--- src/rtl/relm_fp_pkg.sv ---
// Shared state encoding and IEEE-754 single field constants for the relm
// float packer.
package relm_fp_pkg;

  typedef enum logic [1:0] {
    S_IDLE  = 2'd0,
    S_NORM  = 2'd1,
    S_ROUND = 2'd2,
    S_DONE  = 2'd3
  } state_t;

  localparam logic [7:0]  EXP_INF   = 8'hFF;
  localparam logic [22:0] QNAN_FRAC = 23'h400000;
  localparam int          EXP_MSB   = 30;
  localparam int          EXP_LSB   = 23;

  // Signed working exponent: wide enough for 0..257 and the deepest left shift.
  localparam int          EW        = 10;

endpackage

--- src/rtl/relm_fround.sv ---
// Round-to-nearest-even of a normalised mantissa (leading one at bit 30) and
// packing into an IEEE-754 single, with saturation to inf and flush to zero.
module relm_fround
  import relm_fp_pkg::*;
(
  input  logic                 i_sign,
  input  logic signed [EW-1:0] i_exp,
  input  logic [31:0]          i_mant,
  output logic [31:0]          o_word,
  output logic                 o_ovf,
  output logic                 o_unf
);

  logic                 w_lsb;
  logic                 w_guard;
  logic                 w_sticky;
  logic                 w_inc;
  logic [24:0]          w_sum;
  logic signed [EW-1:0] w_exp_r;
  logic                 w_unused;

  assign w_lsb    = i_mant[7];
  assign w_guard  = i_mant[6];
  assign w_sticky = |i_mant[5:0];
  assign w_inc    = w_guard & (w_sticky | w_lsb);

  // A carry into bit 24 means 1.111.. rounded up to 10.000..; the fraction
  // field is then all zeros, so only the exponent needs adjusting.
  assign w_sum   = {1'b0, i_mant[30:7]} + {24'd0, w_inc};
  assign w_exp_r = i_exp + $signed({{(EW-1){1'b0}}, w_sum[24]});

  // The hidden bit and the (always clear) carry bit are not packed.
  assign w_unused = ^{i_mant[31], w_sum[23]};

  // NOTE: every output gets a default first so no path through the
  //       combinational block can leave one unassigned and infer a latch.
  always_comb begin
    o_ovf  = 1'b0;
    o_unf  = 1'b0;
    o_word = {i_sign, w_exp_r[7:0], w_sum[22:0]};
    if (w_exp_r >= $signed(EW'(255))) begin
      o_ovf  = 1'b1;
      o_word = {i_sign, EXP_INF, 23'd0};
    end else if (w_exp_r <= $signed(EW'(0))) begin
      o_unf  = 1'b1;
      o_word = {i_sign, 31'd0};
    end
  end

endmodule

--- src/rtl/relm_fpack.sv ---
// Normalise, round and pack a raw sign/exponent/mantissa triple into an
// IEEE-754 single; one operation in flight, valid/ready on both sides.
module relm_fpack
  import relm_fp_pkg::*;
#(
  parameter int WD = 32
) (
  input  logic          clk,
  input  logic          rst,
  input  logic          in_valid,
  output logic          in_ready,
  input  logic [WD-1:0] in_a,
  input  logic [WD-1:0] in_b,
  output logic          out_valid,
  input  logic          out_ready,
  output logic [WD-1:0] out_data,
  output logic          out_ovf,
  output logic          out_unf
);

  state_t               r_state;
  state_t               w_next;
  logic                 r_sign;
  logic signed [EW-1:0] r_exp;
  logic [31:0]          r_mant;
  logic [31:0]          r_data;
  logic                 r_ovf;
  logic                 r_unf;

  logic                 w_inf;
  logic                 w_zero;
  logic                 w_special;
  logic [31:0]          w_special_word;
  logic                 w_m_zero;
  logic                 w_m_carry;
  logic                 w_m_norm;
  logic                 w_m_coarse;
  logic [31:0]          w_word;
  logic                 w_ovf;
  logic                 w_unf;
  logic                 w_unused;

  assign w_inf     = in_b[22];
  assign w_zero    = in_b[21];
  assign w_special = w_inf | w_zero;
  assign w_unused  = ^in_b[20:0];

  always_comb begin
    if (w_inf && w_zero) begin
      w_special_word = {in_b[31], EXP_INF, QNAN_FRAC};
    end else if (w_inf) begin
      w_special_word = {in_b[31], EXP_INF, 23'd0};
    end else begin
      w_special_word = {in_b[31], 31'd0};
    end
  end

  assign w_m_zero   = (r_mant == 32'd0);
  assign w_m_carry  = r_mant[31];
  assign w_m_norm   = r_mant[30];
  assign w_m_coarse = (r_mant[30:23] == 8'd0);

  relm_fround u_fround (
    .i_sign (r_sign),
    .i_exp  (r_exp),
    .i_mant (r_mant),
    .o_word (w_word),
    .o_ovf  (w_ovf),
    .o_unf  (w_unf)
  );

  // NOTE: sequential state uses non-blocking assignments so every register
  //       samples pre-edge values regardless of process ordering.
  always_ff @(posedge clk or posedge rst) begin
    if (rst) begin
      r_state <= S_IDLE;
    end else begin
      r_state <= w_next;
    end
  end

  always_comb begin
    w_next = r_state;
    case (r_state)
      S_IDLE:  if (in_valid) w_next = w_special ? S_DONE : S_NORM;
      S_NORM: begin
        if (w_m_zero) begin
          w_next = S_DONE;
        end else if (w_m_carry || w_m_norm) begin
          w_next = S_ROUND;
        end
      end
      S_ROUND: w_next = S_DONE;
      S_DONE:  if (out_ready) w_next = S_IDLE;
      default: w_next = S_IDLE;
    endcase
  end

  always_comb begin
    in_ready  = (r_state == S_IDLE);
    out_valid = (r_state == S_DONE);
  end

  // Datapath: one normalisation rule per NORM cycle, coarse 8-bit shifts
  // keep the worst case (a single set bit) within ten cycles.
  always_ff @(posedge clk or posedge rst) begin
    if (rst) begin
      r_sign <= 1'b0;
      r_exp  <= '0;
      r_mant <= '0;
      r_data <= '0;
      r_ovf  <= 1'b0;
      r_unf  <= 1'b0;
    end else begin
      case (r_state)
        S_IDLE: begin
          if (in_valid) begin
            r_sign <= in_b[31];
            r_exp  <= $signed({2'b00, in_b[EXP_MSB:EXP_LSB]});
            r_mant <= in_a;
            r_ovf  <= 1'b0;
            r_unf  <= 1'b0;
            if (w_special) r_data <= w_special_word;
          end
        end
        S_NORM: begin
          if (w_m_zero) begin
            r_data <= {r_sign, 31'd0};
          end else if (w_m_carry) begin
            r_mant <= {1'b0, r_mant[31:2], r_mant[1] | r_mant[0]};
            r_exp  <= r_exp + $signed(EW'(1));
          end else if (w_m_norm) begin
            r_mant <= r_mant;
          end else if (w_m_coarse) begin
            r_mant <= r_mant << 8;
            r_exp  <= r_exp - $signed(EW'(8));
          end else begin
            r_mant <= r_mant << 1;
            r_exp  <= r_exp - $signed(EW'(1));
          end
        end
        S_ROUND: begin
          r_data <= w_word;
          r_ovf  <= w_ovf;
          r_unf  <= w_unf;
        end
        default: ;
      endcase
    end
  end

  assign out_data = r_data;
  assign out_ovf  = r_ovf;
  assign out_unf  = r_unf;

endmodule

--- config.mk ---
export PLATFORM = asap7
export DESIGN_NAME = relm_fpack
export DESIGN_NICKNAME = d
export VERILOG_FILES = /design/src/rtl/relm_fp_pkg.sv /design/src/rtl/relm_fround.sv /design/src/rtl/relm_fpack.sv
export SDC_FILE = /design/constraint.sdc
export NUM_CORES = 1
export LEC_CHECK = 0
export BUFFER_PORTS_ARGS = -buffer_cell BUFx3_ASAP7_75t_R
export CORE_ASPECT_RATIO = 1.5
export CORE_MARGIN = 2.5
export CORE_UTILIZATION = 35
export CORNER = WC
export CTS_CLUSTER_SIZE = 28
export DETAILED_ROUTE_END_ITERATION = 6
export SETUP_SLACK_MARGIN = 40.0
export SYNTH_ARGS = -nofsm -noshare
export SYNTH_HDL_FRONTEND = slang
export SYNTH_HIERARCHICAL = 1
export SYNTH_MINIMUM_KEEP_SIZE = 0
export SYNTH_SLANG_ARGS = --single-unit
--- constraint.sdc ---
# times in ps, capacitances in fF
create_clock -name clk -period 740 [get_ports clk]
set_input_delay 111 -clock clk [delete_from_list [all_inputs] [get_ports clk]]
set_output_delay 111 -clock clk [all_outputs]
set_load 5 [all_outputs]
--- asap7_excerpts/config.mk ---
# Excerpt of asap7/config.mk
# A value set with ?= is a default, which the design's own settings replace.
export DONT_USE_CELLS          = *x1p*_ASAP7* *xp*_ASAP7*
export DONT_USE_CELLS          += SDF* ICG*
export MIN_ROUTING_LAYER       ?= M2
export MIN_CLK_ROUTING_LAYER   ?= M4
export MAX_ROUTING_LAYER       ?= M7
--- asap7_excerpts/tech.lef ---
# Excerpt of asap7/lef/asap7_tech_1x_201209.lef
LAYER M2
  TYPE ROUTING ;
  DIRECTION HORIZONTAL ;
  WIDTH 0.018 ;
  PITCH 0.045 0.036 ;
END M2
LAYER M3
  TYPE ROUTING ;
  DIRECTION VERTICAL ;
  PITCH 0.036 ;
  WIDTH 0.018 ;
END M3
LAYER M4
  TYPE ROUTING ;
  DIRECTION HORIZONTAL ;
  PITCH 0.048 ;
  WIDTH 0.024 ;
END M4
LAYER M5
  TYPE ROUTING ;
  DIRECTION VERTICAL ;
  PITCH 0.048 ;
  WIDTH 0.024 ;
END M5
LAYER M6
  TYPE ROUTING ;
  DIRECTION HORIZONTAL ;
  PITCH 0.064 ;
  WIDTH 0.032 ;
END M6
LAYER M7
  TYPE ROUTING ;
  DIRECTION VERTICAL ;
  PITCH 0.064 ;
  WIDTH 0.032 ;
  TYPE ROUTING ;
  DIRECTION VERTICAL ;
END M7
# Excerpt of asap7/lef/asap7sc7p5t_28_R_1x_220121a.lef
SITE asap7sc7p5t
  CLASS CORE ;
  SIZE 0.054 BY 0.270 ;
END asap7sc7p5t
--- asap7_excerpts/setRC.tcl ---
# Excerpt of asap7/setRC.tcl
# Resistance in kohm and capacitance in fF, per um of wire. Final timing uses extracted values instead.
set_layer_rc -layer M2 -resistance 4.62311E-02 -capacitance 1.84542E-01
set_layer_rc -layer M3 -resistance 3.63251E-02 -capacitance 1.53955E-01
set_layer_rc -layer M4 -resistance 2.03083E-02 -capacitance 1.89434E-01
set_layer_rc -layer M5 -resistance 1.93005E-02 -capacitance 1.71593E-01
set_layer_rc -layer M6 -resistance 1.18619E-02 -capacitance 1.76146E-01
set_layer_rc -layer M7 -resistance 1.25311E-02 -capacitance 1.47030E-01
set_wire_rc -signal -resistance 3.23151E-02 -capacitance 1.73323E-01
set_wire_rc -clock -resistance 5.13971E-02 -capacitance 1.44549E-01
--- asap7_excerpts/cells.lib ---
/* Parts of the Liberty data used for synthesis and timing (excerpt, values as in the source).
   Cells: for some kinds of gate, the type with the most instances after synthesis. Some cells of
   the worst setup path after layout are included. Delay tables are given for some arcs of that
   path. All files have the units and conditions of the first. Everything else is left out. */
/* asap7/lib/NLDM/asap7sc7p5t_AO_RVT_SS_nldm_211120.lib.gz */
library (asap7sc7p5t_AO_RVT_SS_nldm_211120) {
  delay_model : table_lookup;
  capacitive_load_unit (1,ff);
  leakage_power_unit : "1pW";
  time_unit : "1ps";
  voltage_unit : "1V";
  nom_temperature : 100;
  nom_voltage : 0.63;
  operating_conditions (PVT_0P63V_100C) {
    process : 1;
    temperature : 100;
    voltage : 0.63;
  }
  lu_table_template (delay_template_7x7_x1) {
    variable_1 : input_net_transition;
    variable_2 : total_output_net_capacitance;
  }
  cell (AOI21x1_ASAP7_75t_R) {
    area : 0.11664;
    pin (Y) {
      direction : output;
      function : "(!A1 * !B) + (!A2 * !B)";
      max_capacitance : 23.04;
      timing () {
        related_pin : "A1";
        timing_sense : negative_unate;
        timing_type : combinational;
        cell_fall (delay_template_7x7_x1) {
          index_1 ("5, 10, 20, 40, 80, 160, 320");
          index_2 ("0.36, 0.72, 1.44, 2.88, 5.76, 11.52, 23.04");
          values ( \
            "9.40709, 11.0413, 14.2591, 20.6166, 33.2281, 58.3377, 108.507", \
            "11.0285, 12.6618, 15.9026, 22.3608, 34.879, 59.9621, 110.098", \
            "14.0961, 15.9777, 19.2885, 25.5205, 38.274, 63.3401, 113.51", \
            "18.4353, 21.0085, 25.3524, 32.6028, 45.2972, 70.2686, 120.333", \
            "24.279, 27.6946, 33.7085, 43.4918, 59.0219, 84.4382, 133.883", \
            "32.2665, 36.8277, 44.8589, 58.2014, 79.2388, 111.276, 161.906", \
            "43.0923, 49.2941, 59.9585, 77.8291, 106.349, 150.086, 216.06" \
          );
        }
      }
    }
    pin (A1) {
      direction : input;
      capacitance : 1.02945;
    }
    pin (A2) {
      direction : input;
      capacitance : 0.885352;
    }
    pin (B) {
      direction : input;
      capacitance : 1.06635;
    }
  }
}
/* asap7/lib/NLDM/asap7sc7p5t_INVBUF_RVT_SS_nldm_220122.lib.gz */
library (asap7sc7p5t_INVBUF_RVT_SS_nldm_211120) {
  lu_table_template (delay_template_7x7_x1) {
    variable_1 : input_net_transition;
    variable_2 : total_output_net_capacitance;
  }
  cell (BUFx2_ASAP7_75t_R) {
    area : 0.0729;
    leakage_power () {
      value : 1885.9;
    }
    pin (Y) {
      direction : output;
      function : "A";
      max_capacitance : 92.16;
    }
    pin (A) {
      direction : input;
      capacitance : 0.5065;
    }
  }
  cell (INVx1_ASAP7_75t_R) {
    area : 0.04374;
    leakage_power () {
      value : 707.158;
    }
    pin (Y) {
      direction : output;
      function : "!A";
      max_capacitance : 46.08;
      timing () {
        related_pin : "A";
        timing_sense : negative_unate;
        timing_type : combinational;
        cell_rise (delay_template_7x7_x1) {
          index_1 ("5, 10, 20, 40, 80, 160, 320");
          index_2 ("0.72, 1.44, 2.88, 5.76, 11.52, 23.04, 46.08");
          values ( \
            "9.93603, 14.6233, 23.8787, 42.3144, 79.1168, 152.711, 299.817", \
            "11.7055, 16.4251, 25.6911, 44.1006, 80.8881, 154.471, 301.598", \
            "15.21, 20.0288, 29.3156, 47.7034, 84.4857, 158.116, 305.027", \
            "20.1677, 26.8262, 36.9058, 55.3468, 92.0173, 165.379, 312.396", \
            "26.7299, 36.0015, 49.924, 70.5385, 107.323, 180.453, 327.172", \
            "35.0102, 47.861, 67.3146, 96.2208, 137.845, 211.234, 357.597", \
            "45.5214, 63.2034, 89.6068, 130.32, 188.379, 272.288, 419.513" \
          );
        }
      }
    }
    pin (A) {
      direction : input;
      capacitance : 0.578766;
    }
  }
}
/* asap7/lib/NLDM/asap7sc7p5t_SEQ_RVT_SS_nldm_220123.lib */
library (asap7sc7p5t_SEQ_RVT_SS_nldm_220123) {
  cell (DFFASRHQNx1_ASAP7_75t_R) {
    area : 0.37908;
    leakage_power () {
      value : 4004.39;
    }
    pin (QN) {
      direction : output;
      function : "IQN";
      max_capacitance : 46.08;
    }
    pin (CLK) {
      direction : input;
      capacitance : 0.433982;
    }
    pin (D) {
      direction : input;
      capacitance : 0.527811;
    }
    pin (RESETN) {
      direction : input;
      capacitance : 0.704025;
    }
    pin (SETN) {
      direction : input;
      capacitance : 1.02641;
    }
    ff (IQN,IQNN) {
      clear : "!SETN";
      clocked_on : "CLK";
      next_state : "!D";
      preset : "!RESETN";
    }
  }
}
/* asap7/lib/NLDM/asap7sc7p5t_SIMPLE_RVT_SS_nldm_211120.lib.gz */
library (asap7sc7p5t_SIMPLE_RVT_SS_nldm_211120) {
  lu_table_template (delay_template_7x7_x1) {
    variable_1 : input_net_transition;
    variable_2 : total_output_net_capacitance;
  }
  cell (AND5x1_ASAP7_75t_R) {
    area : 0.11664;
    pin (Y) {
      direction : output;
      function : "(A * B * C * D * E)";
      max_capacitance : 368.64;
      timing () {
        related_pin : "C";
        timing_sense : positive_unate;
        timing_type : combinational;
        cell_rise (delay_template_7x7_x1) {
          index_1 ("5, 10, 20, 40, 80, 160, 320");
          index_2 ("5.76, 11.52, 23.04, 46.08, 92.16, 184.32, 368.64");
          values ( \
            "89.4116, 127.154, 201.08, 348.377, 642.739, 1231.41, 2408.33", \
            "90.6882, 128.454, 202.376, 349.67, 644.028, 1232.57, 2409.67", \
            "92.8636, 130.635, 204.557, 351.849, 646.214, 1234.75, 2411.85", \
            "96.7842, 134.551, 208.469, 355.766, 650.126, 1238.67, 2415.77", \
            "104.149, 141.918, 215.864, 363.152, 657.514, 1246.27, 2423.16", \
            "116.25, 154.541, 228.599, 375.912, 670.281, 1258.82, 2435.92", \
            "133.539, 172.01, 246.574, 394.258, 688.609, 1277.22, 2454.21" \
          );
        }
      }
    }
    pin (A) {
      direction : input;
      capacitance : 0.481024;
    }
    pin (B) {
      direction : input;
      capacitance : 0.433086;
    }
    pin (C) {
      direction : input;
      capacitance : 0.431762;
    }
    pin (D) {
      direction : input;
      capacitance : 0.431474;
    }
    pin (E) {
      direction : input;
      capacitance : 0.469494;
    }
  }
}
# The excerpt's cells in the synthesized netlist
# cell n area_um2
set synth_cell_usage {}
lappend synth_cell_usage {INVx1 96 4.199}
lappend synth_cell_usage {DFFASRHQNx1 79 29.947}
lappend synth_cell_usage {BUFx2 68 4.957}
lappend synth_cell_usage {AOI21x1 31 3.616}
lappend synth_cell_usage {AND5x1 5 0.583}
lappend synth_cell_usage {{types not in the excerpt (40)} 468 52.721}
lappend synth_cell_usage {total 747 96.024}

# Worst setup path after layout, arc by arc
# With extracted wires. A load is pins plus wire; the timer also models wire resistance, so a delay can differ from the table's value at that load.
dict set report layout_launch {
  path_type {register -> register}
  launch_clk_at_ps 97.9
}
# cell arc edge_in_out wire_delay_in_ps input_slew_ps fanout load_fF arc_delay_ps
set layout_path_arcs {}
lappend layout_path_arcs {DFFASRHQNx1 {CLK to QN} {rise to fall} 0.0 39.3 4 2.96 116.6}
lappend layout_path_arcs {INVx1 {A to Y} {fall to rise} 0.3 61.1 5 4.06 51.7}
lappend layout_path_arcs {AND5x1 {C to Y} {rise to rise} 0.4 71.7 1 0.57 68.6}
lappend layout_path_arcs {AND4x1 {C to Y} {rise to rise} 0.0 24.1 3 3.29 66.7}
lappend layout_path_arcs {AND3x2 {C to Y} {rise to rise} 0.9 60.1 3 3.46 60.7}
lappend layout_path_arcs {AND3x4 {C to Y} {rise to rise} 0.4 38.4 3 3.23 48.8}
lappend layout_path_arcs {XNOR2x2 {B to Y} {rise to rise} 0.3 26.2 5 3.40 46.8}
lappend layout_path_arcs {NAND2x1 {A to Y} {rise to fall} 0.2 34.0 2 2.43 25.9}
lappend layout_path_arcs {INVx2 {A to Y} {fall to rise} 0.2 29.9 6 3.76 25.6}
lappend layout_path_arcs {AO21x1 {B to Y} {rise to rise} 0.3 33.9 1 1.16 31.9}
lappend layout_path_arcs {AOI21x1 {A1 to Y} {rise to fall} 0.1 24.0 1 0.43 15.4}
lappend layout_path_arcs {OA211x2 {C to Y} {fall to fall} 0.0 26.8 1 1.22 61.8}
lappend layout_path_arcs {AOI21x1 {B to Y} {fall to rise} 0.1 25.2 1 0.70 20.6}
dict set report layout_path_end {
  arrival_ps 742.0
  required_time_ps 802.0
  path_slack_ps 60.0
}

==> summary.txt <==
Floorplan
  • Die area: 468 um2
  • Top Ports: 104
  • Cell Rows: 74
  • Initial Util: 35.7%
  • Core Area: 269 um2
  • Die Height: 25.3 um
  • Die X: 18.5 um

Setup path
  • Worst Setup Start Kind: flip-flop
  • Worst-path cell chain: INVx1 > AND5x1 > AND4x1 > AND3x2 > AND3x4 > XNOR2x2 > NAND2x1 > INVx2 > AO21x1 > AOI21x1 > OA211x2 > AOI21x1
  • Crit-path slowest cell: DFFASRHQNx1
  • Setup crit end kind: flip-flop
  • Worst setup path class: reg -> reg
  • CP most frequent cell: AOI21x1
  • CP Data Required Time: 802 ps
  • Slowest cell delay on critical path: 117 ps
  • CP Max Fanout: 6
  • Crit path DAT: 742 ps
  • R2r setup slk: 60 ps

Clock network
  • Htree depth: 3
  • Setup bufs post-CTS: 0
  • Cts bufs inserted: 9
  • CTS tree: done
  • Clock root buffer: BUFx4
  • Clk buf depth: 2
  • Clock slew at the register clock pins of the worst setup and hold paths: 39 ps
  • Clk sink count: 79
  • Worst skew pair latency: 101 ps
  • CTS Hold Bufs: 0
  • Resize count post-CTS: 0

Timing
  • Worst Skew: 10.5 ps
  • Final Max Tran Viols: 0
  • Peak Freq: 1.47 GHz
  • Final Hold Vio Count: 0
  • Fin crit share: 91.9%
  • Hold_ws: 26.8 ps
  • RSZ-0062 raised after global routing: no
  • Final WS setup: 60.0 ps
  • Worst Tran Pin Value: 240 ps
  • Relative slew margins: 25.0%
  • Post-route minimum period: 680 ps
  • Post-route setup TNS: 0 ps
  • Final setup vio count: 0

Synthesis
  • Largest family of logic cells by synthesized area: compound AO/OA/AOI/OAI gates
  • Count leader, synth: INVx1
  • Register area share after synthesis: 31.2%
  • Yosys top cell area share: 31.2%
  • Simple-Gate Fraction of Synth Area: 23.1%
  • Post-synth cell types: 45
  • Synth warnings: 33
  • Synth cell count leaders: INVx1, DFFASRHQNx1, BUFx2, AO21x1, AND3x1
  • Compound-Gate Fraction of Synth Area: 28.2%
  • XOR/XNOR share of the synthesized area: 5.54%
  • Top FF cell, synth: DFFASRHQNx1
  • Largest cells by area after synthesis: DFFASRHQNx1, AO21x1, AND3x1
  • Register bit total from synthesis: 79
  • Post-synthesis adder-cell area fraction: 0%
  • Syn Area/Cell: 0.129 um2
  • Area leader, netlist: DFFASRHQNx1
  • Post-synthesis cell count: 747
  • Ys async rst share: 100%
  • Netlist Area Pre-Place: 96.0 um2

Flow run
  • Maxcap violations: 0

Placed design
  • Routability congestion estimate: 0.583
  • # port buffers: 82
  • Setup WS pre-CTS: 59.9 ps
  • Post-DP HPWL: 1.88 mm

Route
  • Vias: 7634
  • Drt pass-1 iters: 4
  • Final ANT Viol Nets: 0
  • Via-to-Cell Ratio: 7.43
  • Drc violations: 0
  • Drt total wl: 2.48 mm
  • Initial DRC count: 180
  • Post-DR wirelength/cell: 2.42 um

Global routing
  • Total track usage: 6.26%
  • First-pass GRT wire length: 3.74 mm
  • Largest net degree at the start of global routing: 61
  • Number of global-route vias before repair: 6806
  • Global route overflow: 0

Power
  • PwrDens: 7650 nW/um2
  • LEAKAGE: 1.05 uW
  • Total Power: 832 uW
  • Worst-case vdd ir drop: 1.84 mV

Layout
  • Synth-to-Final Area Change: 13.3%
  • ANT cells: 0
  • Ratio of cells with drive above 1 in the final layout: 33.1%
  • Final Net Count: 942

Status
  • Run status: complete, no violations

Min path
  • Hold Crit Class: in -> async
==> logic make-up after synthesis <==
| group | after synthesis |
|---|---|
| AO/OA/AOI/OAI | 237 |
| AND/OR/NAND/NOR | 214 |
| buffers and inverters | 183 |
| flip-flops | 79 |
| XOR/XNOR | 33 |
| other | 1 |
==> layout by cell type (no fill, tap or decap), types with 6 or more instances in the layout <==
master       synthesis  routed
AO32x1              35      35
NOR2x2              20      20
AO221x1             20      19
AO21x1              64      64
XNOR2x2             26      26
NOR2x1               6       6
OR3x1               16      16
OA21x2              34      34
BUFx3               10      83
BUFx4                0       9
AOI22x1              6       6
NAND2x1             27      27
AOI21x1             31      31
OAI21x1              8       8
AND4x1              24      24
AND2x2              24      24
TIEHIx1              1      79
OA211x2             18      18
BUFx2               68      40
INVx1               96      95
AND3x1              61      61
OA222x2              6       6
NAND3x1              6       6
DFFASRHQNx1         79      79
==> layer usage <==
| metal | GRT usage, % | up-vias | wire length [um] | share of wire (%) |
|---|---|---|---|---|
| M1 | - | 2827 | - | - |
| M2 | 13.2 | 4301 | 886 | 36 |
| M3 | 12.9 | 460 | 1250 | 50 |
| M4 | 2.56 | 46 | 283 | 11 |
| M5 | 1.67 | 0 | 65 | 2.6 |
| M6 | 0 | 0 | 0 | 0 |
| M7 | 0 | - | 0 | 0 |
==> state kept, by name, summed over array words and instances, names as in the netlist <==
| register | flops |
|---|---|
| out_data | 32 |
| out_ovf | 1 |
| out_unf | 1 |
| r_exp | 10 |
| r_mant | 32 |
| r_sign | 1 |
| r_state | 2 |
==> layout make-up <==
class                   instances  area [um2]
clock inverters                 3       0.277
tie cells                      79        3.46
flip-flops and latches         79        29.9
repair buffers                124        10.4
clock buffers                  13        1.57
multi-input cells             484        54.6
well taps                     148        4.32
fillers                      1468         160
inverters                      97        4.29
==> worst paths after layout <==
kind	from	endpoint	cells after the start
setup / recovery	r_mant[30]$_DFFE_PP0P_	out_data[23]$_DFFE_PP0P_	12
hold / removal	rst	out_data[25]$_DFFE_PP0P_	2
setup reg to reg	r_mant[30]$_DFFE_PP0P_	out_data[23]$_DFFE_PP0P_	12
hold reg to reg	out_data[31]$_DFFE_PP0P_	out_data[31]$_DFFE_PP0P_	1
max in group asynchronous	rst	out_data[5]$_DFFE_PP0P_	3
min in group clk	in_a[31]	r_mant[31]$_DFFE_PP0P_	2
==> power by group <==
part	total, uW	internal, uW	switching (uW)
clock network	69.6	32.3	37.3
logic	566	244	321
registers	196	165	31.5
total	832	441	390
==> critical path: cells and delay by family (launching register included) <==
kind            cells  cell delay (ps)
xor+xnor            1               47
flops               1              117
simple gates        5              271
compound gates      4              130
buf+inv             2               77
==> per-stage QoR <==
stage / std cells / utilization [%] / area (um2)
after global routing: 1027 / 40.5 / 109
after floorplan: 825 / - / 99.4
after detailed placement: 1008 / 39.7 / 107
final: 1027 / 40.5 / 109
after CTS: 1024 / 40.4 / 109
after global placement: 1008 / 39.7 / 107
No activity file was read; power rests on OpenSTA's default activity.
